<file path="src/rtl/seven_segment_scan_driver.sv">
// -----------------------------------------------------------------------------
// seven_segment_scan_driver
//
// Time-multiplexed driver for an N-digit common-anode seven-segment display.
// A packed hex/BCD word is captured into a shadow register on a load strobe.
// One shared decoder then feeds the segment lines while the anode lines are
// scanned one digit per refresh slot.
//
// Ports:
//   clk         in   1           system clock
//   rst_n       in   1           asynchronous active-low reset
//   load        in   1           capture data_in into the shadow register
//   data_in     in   4*N_DIGITS  packed nibbles, [3:0] = digit 0 (rightmost)
//   blank_mask  in   N_DIGITS    bit i = 1 forces digit i dark (live)
//   lz_suppress in   1           1 = blank leading zero digits (live)
//   seg_out     out  7           active-low segments, bit0 = a .. bit6 = g
//   an_out      out  N_DIGITS    active-low digit enables, one-hot-low
//   frame_done  out  1           one-cycle pulse after the scan wraps to digit 0
//
// Optional feature macro: SEVEN_SEGMENT_SCAN_DEADTIME_EN
//   When defined, every slot begins with GAP_CYCLES clocks of fully dark
//   output (anti-ghosting) before the selected digit is enabled.
// -----------------------------------------------------------------------------
module seven_segment_scan_driver #(
   parameter int N_DIGITS   = 4,
   parameter int CLK_HZ     = 50000000,
   parameter int SLOT_HZ    = 1000,
   parameter int HEX_MODE   = 0,
   parameter int GAP_CYCLES = 2
) (
   input  logic                    clk,
   input  logic                    rst_n,
   input  logic                    load,
   input  logic [4*N_DIGITS-1:0]   data_in,
   input  logic [N_DIGITS-1:0]     blank_mask,
   input  logic                    lz_suppress,
   output logic [6:0]              seg_out,
   output logic [N_DIGITS-1:0]     an_out,
   output logic                    frame_done
);

   localparam int DIV_RAW = CLK_HZ / SLOT_HZ;
   localparam int DIV     = (DIV_RAW < 1) ? 1 : DIV_RAW;
   localparam int CNT_W   = (DIV > 1) ? $clog2(DIV) : 1;
   localparam int IDX_W   = (N_DIGITS > 1) ? $clog2(N_DIGITS) : 1;

   localparam logic [CNT_W-1:0] CNT_LAST = CNT_W'(DIV - 1);
   localparam logic [IDX_W-1:0] IDX_LAST = IDX_W'(N_DIGITS - 1);
   localparam logic [6:0]       SEG_DARK = 7'h7F;

   // Active-high segment pattern (bit6 = g .. bit0 = a) for one nibble.
   function automatic logic [6:0] decode(input logic [3:0] v);
      logic [6:0] p;
      case (v)
         4'h0: p = 7'b0111111;
         4'h1: p = 7'b0000110;
         4'h2: p = 7'b1011011;
         4'h3: p = 7'b1001111;
         4'h4: p = 7'b1100110;
         4'h5: p = 7'b1101101;
         4'h6: p = 7'b1111101;
         4'h7: p = 7'b0000111;
         4'h8: p = 7'b1111111;
         4'h9: p = 7'b1101111;
         4'hA: p = (HEX_MODE != 0) ? 7'b1110111 : 7'b0001000;
         4'hB: p = (HEX_MODE != 0) ? 7'b1111100 : 7'b0001000;
         4'hC: p = (HEX_MODE != 0) ? 7'b0111001 : 7'b0001000;
         4'hD: p = (HEX_MODE != 0) ? 7'b1011110 : 7'b0001000;
         4'hE: p = (HEX_MODE != 0) ? 7'b1111001 : 7'b0001000;
         default: p = (HEX_MODE != 0) ? 7'b1110001 : 7'b0001000;
      endcase
      return p;
   endfunction

   logic [CNT_W-1:0]        cnt_q, cnt_d;
   logic [IDX_W-1:0]        idx_q, idx_d;
   logic [4*N_DIGITS-1:0]   shadow_q, shadow_d;
   logic [6:0]              seg_q, seg_d;
   logic [N_DIGITS-1:0]     an_q, an_d;
   logic                    frame_q, frame_d;
   logic                    tick;

   logic [N_DIGITS-1:0]     zero_above;  // bit i: all nibbles at indices >= i are zero
   logic [N_DIGITS-1:0]     dark_vec;
   logic [N_DIGITS-1:0]     sel_onehot;
   logic [3:0]              nib;
   logic                    dark_sel;
   logic [6:0]              dig_seg;
   logic [N_DIGITS-1:0]     dig_an;

   assign tick = (cnt_q == CNT_LAST);

   always_comb begin
      cnt_d    = tick ? '0 : cnt_q + CNT_W'(1);
      idx_d    = idx_q;
      if (tick) begin
         idx_d = (idx_q == IDX_LAST) ? '0 : idx_q + IDX_W'(1);
      end
      shadow_d = load ? data_in : shadow_q;
      frame_d  = tick && (idx_q == IDX_LAST);
   end

   // Digit selected for the coming slot, built from the shadow value held
   // before this edge; a load coincident with the tick shows one slot later.
   always_comb begin
      logic acc;
      acc        = 1'b1;
      zero_above = '0;
      for (int i = N_DIGITS - 1; i >= 0; i--) begin
         acc           = acc && (shadow_q[4*i +: 4] == 4'h0);
         zero_above[i] = acc;
      end

      dark_vec = blank_mask;
      for (int i = 1; i < N_DIGITS; i++) begin
         if (lz_suppress && zero_above[i]) begin
            dark_vec[i] = 1'b1;
         end
      end

      nib        = 4'h0;
      dark_sel   = 1'b0;
      sel_onehot = '0;
      for (int i = 0; i < N_DIGITS; i++) begin
         if (idx_d == IDX_W'(i)) begin
            nib           = shadow_q[4*i +: 4];
            dark_sel      = dark_vec[i];
            sel_onehot[i] = 1'b1;
         end
      end

      dig_seg = dark_sel ? SEG_DARK : ~decode(nib);
      dig_an  = dark_sel ? '1 : ~sel_onehot;
   end

`ifdef SEVEN_SEGMENT_SCAN_DEADTIME_EN
   // The digit picked at the tick is parked here through the dark gap and
   // driven onto the pins once the gap has elapsed.
   logic [6:0]          hold_seg_q, hold_seg_d;
   logic [N_DIGITS-1:0] hold_an_q, hold_an_d;

   always_comb begin
      hold_seg_d = hold_seg_q;
      hold_an_d  = hold_an_q;
      seg_d      = seg_q;
      an_d       = an_q;
      if (tick) begin
         hold_seg_d = dig_seg;
         hold_an_d  = dig_an;
         if (GAP_CYCLES > 0) begin
            seg_d = SEG_DARK;
            an_d  = '1;
         end else begin
            seg_d = dig_seg;
            an_d  = dig_an;
         end
      end else if ((GAP_CYCLES > 0) && (cnt_q == CNT_W'(GAP_CYCLES - 1))) begin
         seg_d = hold_seg_q;
         an_d  = hold_an_q;
      end
   end

   always_ff @(posedge clk or negedge rst_n) begin
      if (!rst_n) begin
         hold_seg_q <= SEG_DARK;
         hold_an_q  <= '1;
      end else begin
         hold_seg_q <= hold_seg_d;
         hold_an_q  <= hold_an_d;
      end
   end
`else
   always_comb begin
      seg_d = tick ? dig_seg : seg_q;
      an_d  = tick ? dig_an  : an_q;
   end
`endif

   always_ff @(posedge clk or negedge rst_n) begin
      if (!rst_n) begin
         cnt_q    <= '0;
         idx_q    <= '0;
         shadow_q <= '0;
         seg_q    <= SEG_DARK;
         an_q     <= '1;
         frame_q  <= 1'b0;
      end else begin
         cnt_q    <= cnt_d;
         idx_q    <= idx_d;
         shadow_q <= shadow_d;
         seg_q    <= seg_d;
         an_q     <= an_d;
         frame_q  <= frame_d;
      end
   end

   assign seg_out    = seg_q;
   assign an_out     = an_q;
   assign frame_done = frame_q;

endmodule

</file>
<file path="config.mk">
export PLATFORM = ihp-sg13g2
export DESIGN_NAME = seven_segment_scan_driver
export DESIGN_NICKNAME = d
export VERILOG_FILES = /design/src/rtl/seven_segment_scan_driver.sv
export SDC_FILE = /design/constraint.sdc
export NUM_CORES = 1
export LEC_CHECK = 0
export BUFFER_PORTS_ARGS = -buffer_cell sg13g2_buf_2
export CAP_MARGIN = 15
export CORE_ASPECT_RATIO = 1.1
export CORE_MARGIN = 17
export CORE_UTILIZATION = 30
export DETAILED_ROUTE_END_ITERATION = 16
export GPL_TIMING_DRIVEN = 0
export PLACE_DENSITY = 0.43
export SYNTH_ARGS = -nofsm -noshare
export SYNTH_HDL_FRONTEND = slang
export SYNTH_SLANG_ARGS = --single-unit
</file>
<file path="constraint.sdc">
create_clock -name clk -period 2.6 [get_ports clk]
set_input_delay 0.26 -clock clk [delete_from_list [all_inputs] [get_ports clk]]
set_output_delay 0.26 -clock clk [all_outputs]
set_load 0.1 [all_outputs]
</file>
==> flow_summary.json, run 1 <==
{
  "via_count_of_the_first_global_routing_pass": 2338,
  "post_synth_num_cell_types": 34,
  "finClkSkew_ns": 0.00471,
  "post_cts_resized": 0,
  "finish.utilization": 0.355,
  "critical_path.slowest_cell": "sg13g2_and4_2",
  "cts_inserted_buffers": 9,
  "crit_path_max_fanout": 8,
  "drtPass1Iterations": 4,
  "ys_warn_count": 1,
  "drt_iter0_markers": 147,
  "report.final.slew_viol_count": 0,
  "number_of_storage_elements_in_the_synthesis_netlist": 46,
  "power-per-cell-area_nw_per_um2": 260,
  "cap_viol_max_count": 0,
  "cts.path.max_buffers": 2,
  "area_delta_synth_final_pct": 13.3,
  "critPathKind": "flip-flop to flip-flop",
  "viasPerCell": 6.45,
  "initial_standard_cell_utilization_of_the_core": 0.313,
  "slowest_delay_ns": 0.25,
  "num_antenna_cells": 0,
  "fmaxAchievable_ghz": 0.504,
  "grt_remaining_overflow": 0,
  "syn_area_per_cell_sq_um": 17.5,
  "period_share": 0.763,
  "hp-class": "input port to flip-flop",
  "yosys-top-cells-area": "sg13g2_dfrbpq_1, sg13g2_mux2_1, sg13g2_o21ai_1",
  "syn_inst": 263,
  "slew_headroom": 0.892,
  "row_count": 33,
  "dieArea_sq_um": 24900,
  "horiz_die_dim_microns": 152,
  "grt_max_degree": 9,
  "postCtsSetupBuffers": 0,
  "totalWireLength_mm": 8.95,
  "grt_pass1_wl_mm": 14.6,
  "switching_share": 0.166,
  "gp_routability_congestion": 0.486,
  "drv_fanout": 0,
  "core_sq_um": 14700,
  "port-buffer-count": 34,
  "worst_slew_pin_slew_ns": 0.271,
  "power_frac_comb": 0.076,
  "cts_root_buf": "sg13g2_buf_4",
  "share_of_layout_cells_above_drive_strength_1": 0.197,
  "grt.total_usage": 0.0535,
  "ioPinCount": 36,
  "final_setup_viols": 0,
  "synth.yosys.seq_area_share": 0.490,
  "post_synthesis_cell_type_with_the_largest_combined_area": "sg13g2_dfrbpq_1",
  "clock_network_latency_to_the_later_pin_of_the_worst_skew_pair_ns": 0.24,
  "drc": 0,
  "die_y_microns": 164,
  "critical_path_end_type": "flip-flop",
  "tritoncts": "built",
  "critical_path_required_ns": 2.72,
  "routed-via-count": 2129,
  "leakage_nw": 611,
  "p_int_mw": 1.13,
  "timing.critical_path.arrival_ns": 2.11,
  "wl_per_cell_microns": 27.1,
  "tritoncts_num_sinks": 46,
  "vdd_drop_max_mv": 2.63,
  "result_of_the_run": "completed",
  "clkTransAtPathRegs_ns": 0.05,
  "path_buf_inv": 5,
  "netSwitchingPower_uw": 224,
  "share_seq_of_total_power": 0.709,
  "postSynthNetCount": 287,
  "finalSetupTns_ns": 0,
  "critical-path-top-delay-family": "simple AND/OR/NAND/NOR gates",
  "pwr-share-clk": 0.215,
  "nNetsFinal": 354,
  "synth_top_cell_area_share": 0.490,
  "antenna_found_initial": 0,
  "netlist_area_sq_um": 4600,
  "timing.critical_path.from_type": "flip-flop",
  "antenna_violating_nets_post_route": 0,
  "tapCellCount": 0,
  "cts_stage_hold_buffer_count": 0,
  "hpwl_mm": 6.98,
  "htreeDepth": 3,
  "rsz0062_at_grt": "no",
  "period_minus_slack_ns": 1.98,
  "cp_cell_sequence": "and4_2 > and2_1 > buf_8 > buf_1 > a21oi_1 > nor4_1 > o21ai_1 > buf_4 > buf_1 > inv_1 > and4_1 > o21ai_1",
  "hold_violations": 0
}
[cells in the final DEF, fill, tap and decap left out, drive strengths merged]
cell    count
a21o        1
a21oi      13
a22oi       3
and2        5
and3        1
and4        4
buf        81
dfrbpq     46
inv        19
mux2       21
nand2      24
nand2b      6
nand3      12
nand4       6
nor2       18
nor2b       1
nor3        3
nor4       13
o21ai      24
or2         7
or3         4
or4         2
xnor2       9
xor2        7
[cell families (layout without fill, tap and decap cells)]
kind of cell    after synthesis  in the layout  share of synthesized area
flops                        46             46                      0.490
buf+inv                      33            100                     0.0651
mux                          21             21                     0.0829
simple gates                106            106                      0.225
compound gates               41             41                     0.0864
xor+xnor                     16             16                     0.0505
[final cells by class]
type | instances | area (sq um)
Fill cell | 965 | 9460
Sequential cell | 46 | 2250
Multi-Input combinational cell | 184 | 2040
Timing Repair Buffer | 56 | 468
Buffer | 16 | 207
Clock buffer | 9 | 131
Inverter | 17 | 92.5
Clock inverter | 2 | 10.9
[worst paths after layout]
| kind | start | endpoint | slack, ns | cells after the start |
|---|---|---|---|---|
| max | cnt_q[0] | seg_out[3] | 0.62 | 12 |
| min | data_in[14] | shadow_q[14] | 0.21 | 2 |
| max reg2reg | cnt_q[0] | seg_out[3] | 0.62 | 12 |
| min reg2reg | cnt_q[3] | cnt_q[3] | 0.29 | 1 |
| max in group asynchronous | rst_n | shadow_q[1] | 1.86 | 3 |
| min in group asynchronous | rst_n | seg_out[6] | 0.40 | 2 |
[worst reg2reg max path: stages, from the launching register on]
cell and delay (ns):
sg13g2_dfrbpq_1 0.23, sg13g2_and4_2 0.25, sg13g2_and2_1 0.15, sg13g2_buf_8 0.10
sg13g2_buf_1 0.19, sg13g2_a21oi_1 0.11, sg13g2_nor4_1 0.17, sg13g2_o21ai_1 0.09
sg13g2_buf_4 0.10, sg13g2_buf_1 0.13, sg13g2_inv_1 0.11, sg13g2_and4_1 0.17
sg13g2_o21ai_1 0.06
[metrics by stage]
| step | hold slack (ns) | power (mW) | area (sq um) | setup slack (ns) | std cells |
|---|---|---|---|---|---|
| after floorplan | 0.259 | 1.03 | 4600 | 1.19 | 263 |
| after global placement | 0.270 | 1.07 | 4910 | 0.913 | 297 |
| after detailed placement | 0.278 | 1.07 | 5070 | 0.633 | 319 |
| after CTS | 0.192 | 1.37 | 5210 | 0.626 | 330 |
| after global routing | 0.178 | 1.41 | 5210 | 0.417 | 330 |
| final | 0.207 | 1.35 | 5210 | 0.616 | 330 |
[Yosys cell counts]
cell type	count
sg13g2_a21o_1	1
sg13g2_a21oi_1	10
sg13g2_a21oi_2	3
sg13g2_a22oi_1	3
sg13g2_and2_1	4
sg13g2_and2_2	1
sg13g2_and3_1	1
sg13g2_and4_1	3
sg13g2_and4_2	1
sg13g2_buf_1	7
sg13g2_buf_2	2
sg13g2_buf_4	3
sg13g2_buf_8	4
sg13g2_dfrbpq_1	46
sg13g2_inv_1	17
sg13g2_mux2_1	21
sg13g2_nand2_1	22
sg13g2_nand2_2	2
sg13g2_nand2b_1	5
sg13g2_nand2b_2	1
sg13g2_nand3_1	12
sg13g2_nand4_1	6
sg13g2_nor2_1	17
sg13g2_nor2_2	1
sg13g2_nor2b_1	1
sg13g2_nor3_1	3
sg13g2_nor4_1	9
sg13g2_nor4_2	4
sg13g2_o21ai_1	24
sg13g2_or2_1	7
sg13g2_or3_1	4
sg13g2_or4_1	2
sg13g2_xnor2_1	9
sg13g2_xor2_1	7
[sequential cells by signal, indices dropped and copies added, names as in the netlist]
register and flops:
an_out 4, cnt_q 16, frame_done 1, idx_q 2
seg_out 7, shadow_q 16
[power groups by stage]
stage          Clock, mW  Combinational [mW]  Sequential [mW]
3_3_place_gp           0              0.0978            0.971
5_1_grt            0.334               0.115            0.960
3_5_place_dp           0               0.104            0.971
6_report           0.292               0.103            0.959
2_1_floorplan          0              0.0674            0.964
4_1_cts            0.305               0.104            0.959
[routing by layer]
layer	routed length [microns]	vias to the layer above	global-route usage
Metal5	0	-	0
Metal4	258	0	0
Metal3	4400	46	0.0876
Metal2	4300	1005	0.132
Metal1	-	1078	-
No activity file was read; power rests on OpenSTA's default activity.
==> run 2, diff against run 1 <==
clock period = 1.88 ns   (was 2.6 ns; I/O delays follow)
==> flow_summary.json, run 2 (synthesis gave the netlist of run 1 again) <==
{
  "tapCellCount": 0,
  "cap_viol_max_count": 0,
  "critPathKind": "flip-flop to flip-flop",
  "final_common_cell": "sg13g2_dfrbpq_1",
  "critical_path_required_ns": 1.99,
  "hold_violations": 0,
  "grt.total_usage": 0.0535,
  "power-per-cell-area_nw_per_um2": 353,
  "clock_network_latency_to_the_later_pin_of_the_worst_skew_pair_ns": 0.24,
  "grt_remaining_overflow": 0,
  "worstHoldEndpoint": "shadow_q[14]",
  "die_y_microns": 164,
  "worst_slew_pin_slew_ns": 0.272,
  "rsz0062_at_grt": "no",
  "design_power_total_mw": 1.88,
  "fmaxAchievable_ghz": 0.587,
  "final_setup_viols": 0,
  "route.layer.metal2.wl_mm": 4.32,
  "gp_routability_congestion": 0.486,
  "viasPerCell": 6.33,
  "fillers": 963,
  "worst_hold_startpoint": "data_in[14]",
  "leakage_nw": 606,
  "horiz_die_dim_microns": 152,
  "dieArea_sq_um": 24900,
  "row_count": 33,
  "slowest_delay_ns": 0.24,
  "tritoncts": "built",
  "port-buffer-count": 34,
  "most_used_cells_in_the_layout_excluding_fill_and_tap_cells": "sg13g2_dfrbpq_1, sg13g2_buf_2, sg13g2_buf_1, sg13g2_o21ai_1, sg13g2_mux2_1",
  "critical-path-top-cell-by-count": "sg13g2_buf_4",
  "place_worst_setup_slack_ns": -0.0869,
  "cts.path.max_buffers": 2,
  "share_of_layout_cells_above_drive_strength_1": 0.248,
  "core_sq_um": 14700,
  "grt_pass1_wl_mm": 14.6,
  "timing.critical_path.arrival_ns": 1.81,
  "critical_path.reg2reg.endpoint": "seg_out[3]",
  "layout_setup_ws_ns": 0.177,
  "antenna_violating_nets_post_route": 0,
  "cts_root_buf": "sg13g2_buf_4",
  "cts_inserted_buffers": 9,
  "via_count_of_the_first_global_routing_pass": 2336,
  "num_antenna_cells": 0,
  "antenna_found_initial": 0,
  "wl_per_cell_microns": 27.1,
  "r2r_cells": 12,
  "grt_max_degree": 9,
  "cts_stage_hold_buffer_count": 0,
  "drt_iter0_markers": 164,
  "area_delta_synth_final_pct": 15.6,
  "timing.critical_path.from_type": "flip-flop",
  "nNetsFinal": 359,
  "cp_cell_sequence": "or2_1 > or4_1 > buf_4 > buf_4 > o21ai_1 > nand4_1 > a21oi_2 > buf_8 > buf_4 > nand2_2 > and4_1 > o21ai_1",
  "hpwl_mm": 6.98,
  "slew_headroom": 0.891,
  "worst_hold_path.num_cells": 2,
  "drv_fanout": 0,
  "result_of_the_run": "completed",
  "routed-via-count": 2122,
  "drtPass1Iterations": 4,
  "drc": 0,
  "totalWireLength_mm": 9.06,
  "period_share": 0.906,
  "htreeDepth": 3,
  "hp-class": "input port to flip-flop",
  "dr_wl_metal4_microns": 308,
  "critical_path.slowest_cell": "sg13g2_or4_1",
  "timing.rr.start": "cnt_q[10]",
  "critical-path-top-delay-family": "simple AND/OR/NAND/NOR gates",
  "initial_standard_cell_utilization_of_the_core": 0.313,
  "critical_path_end_type": "flip-flop",
  "finClkSkew_ns": 0.00487,
  "period_minus_slack_ns": 1.70,
  "report.final.slew_viol_count": 0,
  "tritoncts_num_sinks": 46,
  "r2r_slack_ns": 0.18,
  "metal3WireLength_mm": 4.43,
  "path_buf_inv": 4,
  "hold_ws_ns": 0.135,
  "vdd_drop_max_mv": 5.03,
  "clkTransAtPathRegs_ns": 0.05,
  "crit_path_max_fanout": 8,
  "ioPinCount": 36
}
==> run 2: cell count changes in the layout (fill, tap and decap cells not counted), moves of 2 or more <==
cell | before | now
sg13g2_buf_1 | 29 | 26
sg13g2_buf_2 | 36 | 39
sg13g2_buf_4 | 12 | 17
sg13g2_dfrbpq_1 | 46 | 41
sg13g2_dfrbpq_2 | 0 | 5
sg13g2_nand2_1 | 22 | 20
sg13g2_nand2_2 | 2 | 4
==> run 2: worst max-delay path by stage <==
stage                   start    endpoint  slack (ns)  cells after the start
CTS                  cnt_q[8]  seg_out[3]       0.004                     12
finish              cnt_q[10]  seg_out[3]        0.18                     12
floorplan           cnt_q[13]  seg_out[6]        0.47                     10
global route         cnt_q[1]  seg_out[3]       0.006                     12
global placement     cnt_q[0]  seg_out[6]        0.19                      9
detailed placement   cnt_q[0]  seg_out[3]       -0.09                     12
==> run 2: area by class of cell <==
| type | count | area [sq um] | share of cell area |
|---|---|---|---|
| flip-flops and latches | 46 | 2260 | 0.426 |
| multi-input cells | 184 | 2060 | 0.388 |
| repair buffers | 61 | 546 | 0.103 |
| plain buffers | 16 | 207 | 0.0389 |
| clock buffers | 9 | 131 | 0.0246 |
| inverters | 17 | 94.3 | 0.0177 |
| clock inverters | 2 | 10.9 | 0.00205 |
==> run 2: what timing repair did <==
| item | 4_1_cts | 5_1_grt |
|---|---|---|
| setup buffers | 0 | 5 |
| cloned | 0 | 0 |
| endpoints found under the hold margin | 0 | 0 |
| resized for setup | 5 | 18 |
| setup endpoints to repair | 7 | 7 |
| pin swaps | 2 | 6 |
==> run 2: worst reg2reg max path: stages (launching register included) <==
cell,delay [ns]
sg13g2_dfrbpq_2,0.20
sg13g2_or2_1,0.13
sg13g2_or4_1,0.24
sg13g2_buf_4,0.10
sg13g2_buf_4,0.09
sg13g2_o21ai_1,0.09
sg13g2_nand4_1,0.14
sg13g2_a21oi_2,0.11
sg13g2_buf_8,0.10
sg13g2_buf_4,0.10
sg13g2_nand2_2,0.08
sg13g2_and4_1,0.11
sg13g2_o21ai_1,0.08
==> run 2: stage by stage <==
stage                      util  TNS (ns)  std cells  instance area, sq um
after floorplan               -         0        263                  4600
after global placement    0.334         0        297                  4910
after CTS                 0.356         0        330                  5220
after global routing      0.362         0        335                  5320
after detailed placement  0.345    -0.222        319                  5070
final                     0.362         0        335                  5320
==> run 2: power breakdown <==
part	internal [mW]	total, mW	switching (mW)
Sequential	1.31	1.33	0.0195
Clock	0.179	0.404	0.224
Combinational	0.0782	0.147	0.0686
Total	1.57	1.88	0.312
==> run 2: routing by layer <==
metal   up-vias  share of wire  GRT usage
Metal5        -              0          0
Metal4        0          0.034          0
Metal3       43           0.49     0.0876
Metal2      992           0.48      0.132
Metal1     1087              -          -
==> run 3, diff against run 2 <==
ABC_AREA = 1   (was default)
PLACE_DENSITY = 0.44   (was 0.43)
==> flow_summary.json, run 3 <==
{
  "result_of_the_run": "completed",
  "synthTopCellsByCount": "sg13g2_nand2_1, sg13g2_dfrbpq_1, sg13g2_inv_1",
  "number_of_storage_elements_in_the_synthesis_netlist": 46,
  "syn_area_per_cell_sq_um": 15.3,
  "wl_per_cell_microns": 21.7,
  "yosysMostFrequentCell": "sg13g2_nand2_1",
  "viasPerCell": 5.38,
  "place_worst_setup_slack_ns": 0.0527,
  "critical_path.slowest_cell": "sg13g2_dfrbpq_1",
  "power-per-cell-area_nw_per_um2": 375,
  "hp-class": "input port to flip-flop",
  "cts.path.max_buffers": 2,
  "routed-via-count": 1862,
  "post_synth_num_cell_types": 22,
  "drt_iter0_markers": 66,
  "area_delta_synth_final_pct": 15.8,
  "drc": 0,
  "synth.yosys.seq_area_share": 0.537,
  "horiz_die_dim_microns": 147,
  "ioPinCount": 36,
  "dpl.cell_count": 320,
  "netlist_area_sq_um": 4200,
  "yosys-top-cells-area": "sg13g2_dfrbpq_1, sg13g2_nand2_1, sg13g2_inv_1",
  "most_used_cells_in_the_layout_excluding_fill_and_tap_cells": "sg13g2_nand2_1, sg13g2_inv_1, sg13g2_dfrbpq_1, sg13g2_buf_2, sg13g2_buf_1",
  "worst_slew_pin_slew_ns": 0.247,
  "core_sq_um": 13600,
  "grt_max_degree": 9,
  "num_antenna_cells": 0,
  "totalWireLength_mm": 7.51,
  "timing.critical_path.arrival_ns": 1.83,
  "row_count": 32,
  "cap_viol_max_count": 0,
  "tritoncts": "built",
  "htreeDepth": 3,
  "finClkSkew_ns": 0.00403,
  "slew_headroom": 0.901,
  "grt_remaining_overflow": 0,
  "layout_setup_ws_ns": 0.169,
  "share_of_layout_cells_above_drive_strength_1": 0.220,
  "timing.critical_path.from_type": "flip-flop",
  "critical-path-top-delay-family": "simple AND/OR/NAND/NOR gates",
  "drtPass1Iterations": 4,
  "final_common_cell": "sg13g2_nand2_1",
  "r2r_slack_ns": 0.17,
  "period_minus_slack_ns": 1.71,
  "finish.cell_count_without_fillers": 346,
  "die_y_microns": 158,
  "period_share": 0.910,
  "dieArea_sq_um": 23200,
  "slowest_delay_ns": 0.22,
  "crit_path_max_fanout": 4,
  "design_power_total_mw": 1.82,
  "critical-path-top-cell-by-count": "sg13g2_nand2_2",
  "cp_cell_sequence": "nand2_2 > nor3_2 > inv_2 > nor2b_2 > nand3_1 > nor2b_2 > nand2_2 > nor2_2 > nand2_2 > nor2_2 > nand3_1 > o21ai_1 > a21oi_1",
  "cts_root_buf": "sg13g2_buf_4",
  "clkTransAtPathRegs_ns": 0.04,
  "critical_path_required_ns": 2.00,
  "post_synthesis_cell_type_with_the_largest_combined_area": "sg13g2_dfrbpq_1",
  "nNetsFinal": 370,
  "critPathKind": "flip-flop to flip-flop",
  "ys_warn_count": 1,
  "clock_network_latency_to_the_later_pin_of_the_worst_skew_pair_ns": 0.24,
  "fmaxAchievable_ghz": 0.584,
  "port-buffer-count": 34,
  "ys.flop_type": "sg13g2_dfrbpq_1",
  "drv_fanout": 0,
  "vdd_drop_max_mv": 2.95,
  "via_count_of_the_first_global_routing_pass": 1995,
  "path_buf_inv": 1,
  "critical_path_end_type": "flip-flop",
  "tapCellCount": 0,
  "hold_violations": 0,
  "tritoncts_num_sinks": 46,
  "antenna_found_initial": 0,
  "report.final.slew_viol_count": 0,
  "cts_inserted_buffers": 9,
  "leakage_nw": 559,
  "final_setup_viols": 0,
  "synth_top_cell_area_share": 0.537,
  "postSynthNetCount": 298,
  "grt_pass1_wl_mm": 11.9,
  "hpwl_mm": 5.94,
  "syn_inst": 274,
  "initial_standard_cell_utilization_of_the_core": 0.309,
  "grt.total_usage": 0.0473,
  "antenna_violating_nets_post_route": 0,
  "gp_routability_congestion": 0.501
}
-- run 3: cell types whose count changed in the layout (fill, tap and decap cells not counted), moves of 8 or more --
cell and delta:
sg13g2_inv_1 +28, sg13g2_mux2_1 -15, sg13g2_nand3_1 +8, sg13g2_nor3_1 +8
sg13g2_nand2_2 +9, sg13g2_nand2_1 +27
-- run 3: worst register-to-register path: cells and delay by family (launching register included) --
family,cells,stage delay [ns]
simple gates,10,1.07
buf+inv,1,0.07
compound gates,2,0.24
flops,1,0.22
-- run 3: stage by stage --
step	util	hold slack [ns]	setup TNS, ns	area (sq um)
5_1_grt	0.358	0.0912	-0.0121	4860
3_5_place_dp	0.338	0.273	0	4590
2_1_floorplan	-	0.258	0	4200
4_1_cts	0.348	0.101	0	4730
3_3_place_gp	0.332	0.269	0	4510
6_report	0.358	0.110	0	4860
-- run 3: logic make-up after synthesis --
kind of cell | after synthesis | synth area share
compound gates | 31 | 0.0683
mux | 6 | 0.0259
flops | 46 | 0.537
buf+inv | 51 | 0.0692
xor+xnor | 8 | 0.0277
simple gates | 132 | 0.272
-- run 3: final timing paths --
| kind | depth (start not counted) | start | end |
|---|---|---|---|
| min | 3 | data_in[14] | shadow_q[14] |
| min in group asynchronous | 2 | rst_n | cnt_q[9] |
| max reg2reg | 13 | cnt_q[0] | cnt_q[15] |
| max in group asynchronous | 4 | rst_n | cnt_q[2] |
| min reg2reg | 1 | cnt_q[2] | cnt_q[2] |
| max | 13 | cnt_q[0] | cnt_q[15] |
-- run 3: final cells by class --
class / instances / area [sq um]
fillers: 915 / 8730
flip-flops and latches: 46 / 2250
multi-input cells: 177 / 1660
repair buffers: 61 / 517
inverters: 47 / 261
clock buffers: 9 / 131
plain buffers: 4 / 29.0
clock inverters: 2 / 10.9
-- run 3: routing by layer --
layer	wire length, microns	share of wire	global-route usage	up-vias
Metal3	3630	0.48	0.0797	13
Metal1	-	-	-	1048
Metal4	41	0.0055	0	2
Metal5	1	0.00013	0	-
Metal2	3830	0.51	0.114	799
-- run 3: what timing repair did --
| item | CTS | global route |
|---|---|---|
| endpoints found under the setup margin | 0 | 9 |
| setup buffers | 0 | 15 |
| resized for setup | 0 | 2 |
| hold buffers | 0 | 0 |
-- run 3: power breakdown --
part	internal (mW)	switching (mW)
Sequential	1.31	0.00799
Clock	0.179	0.220
Combinational	0.0461	0.0652
Total	1.53	0.293
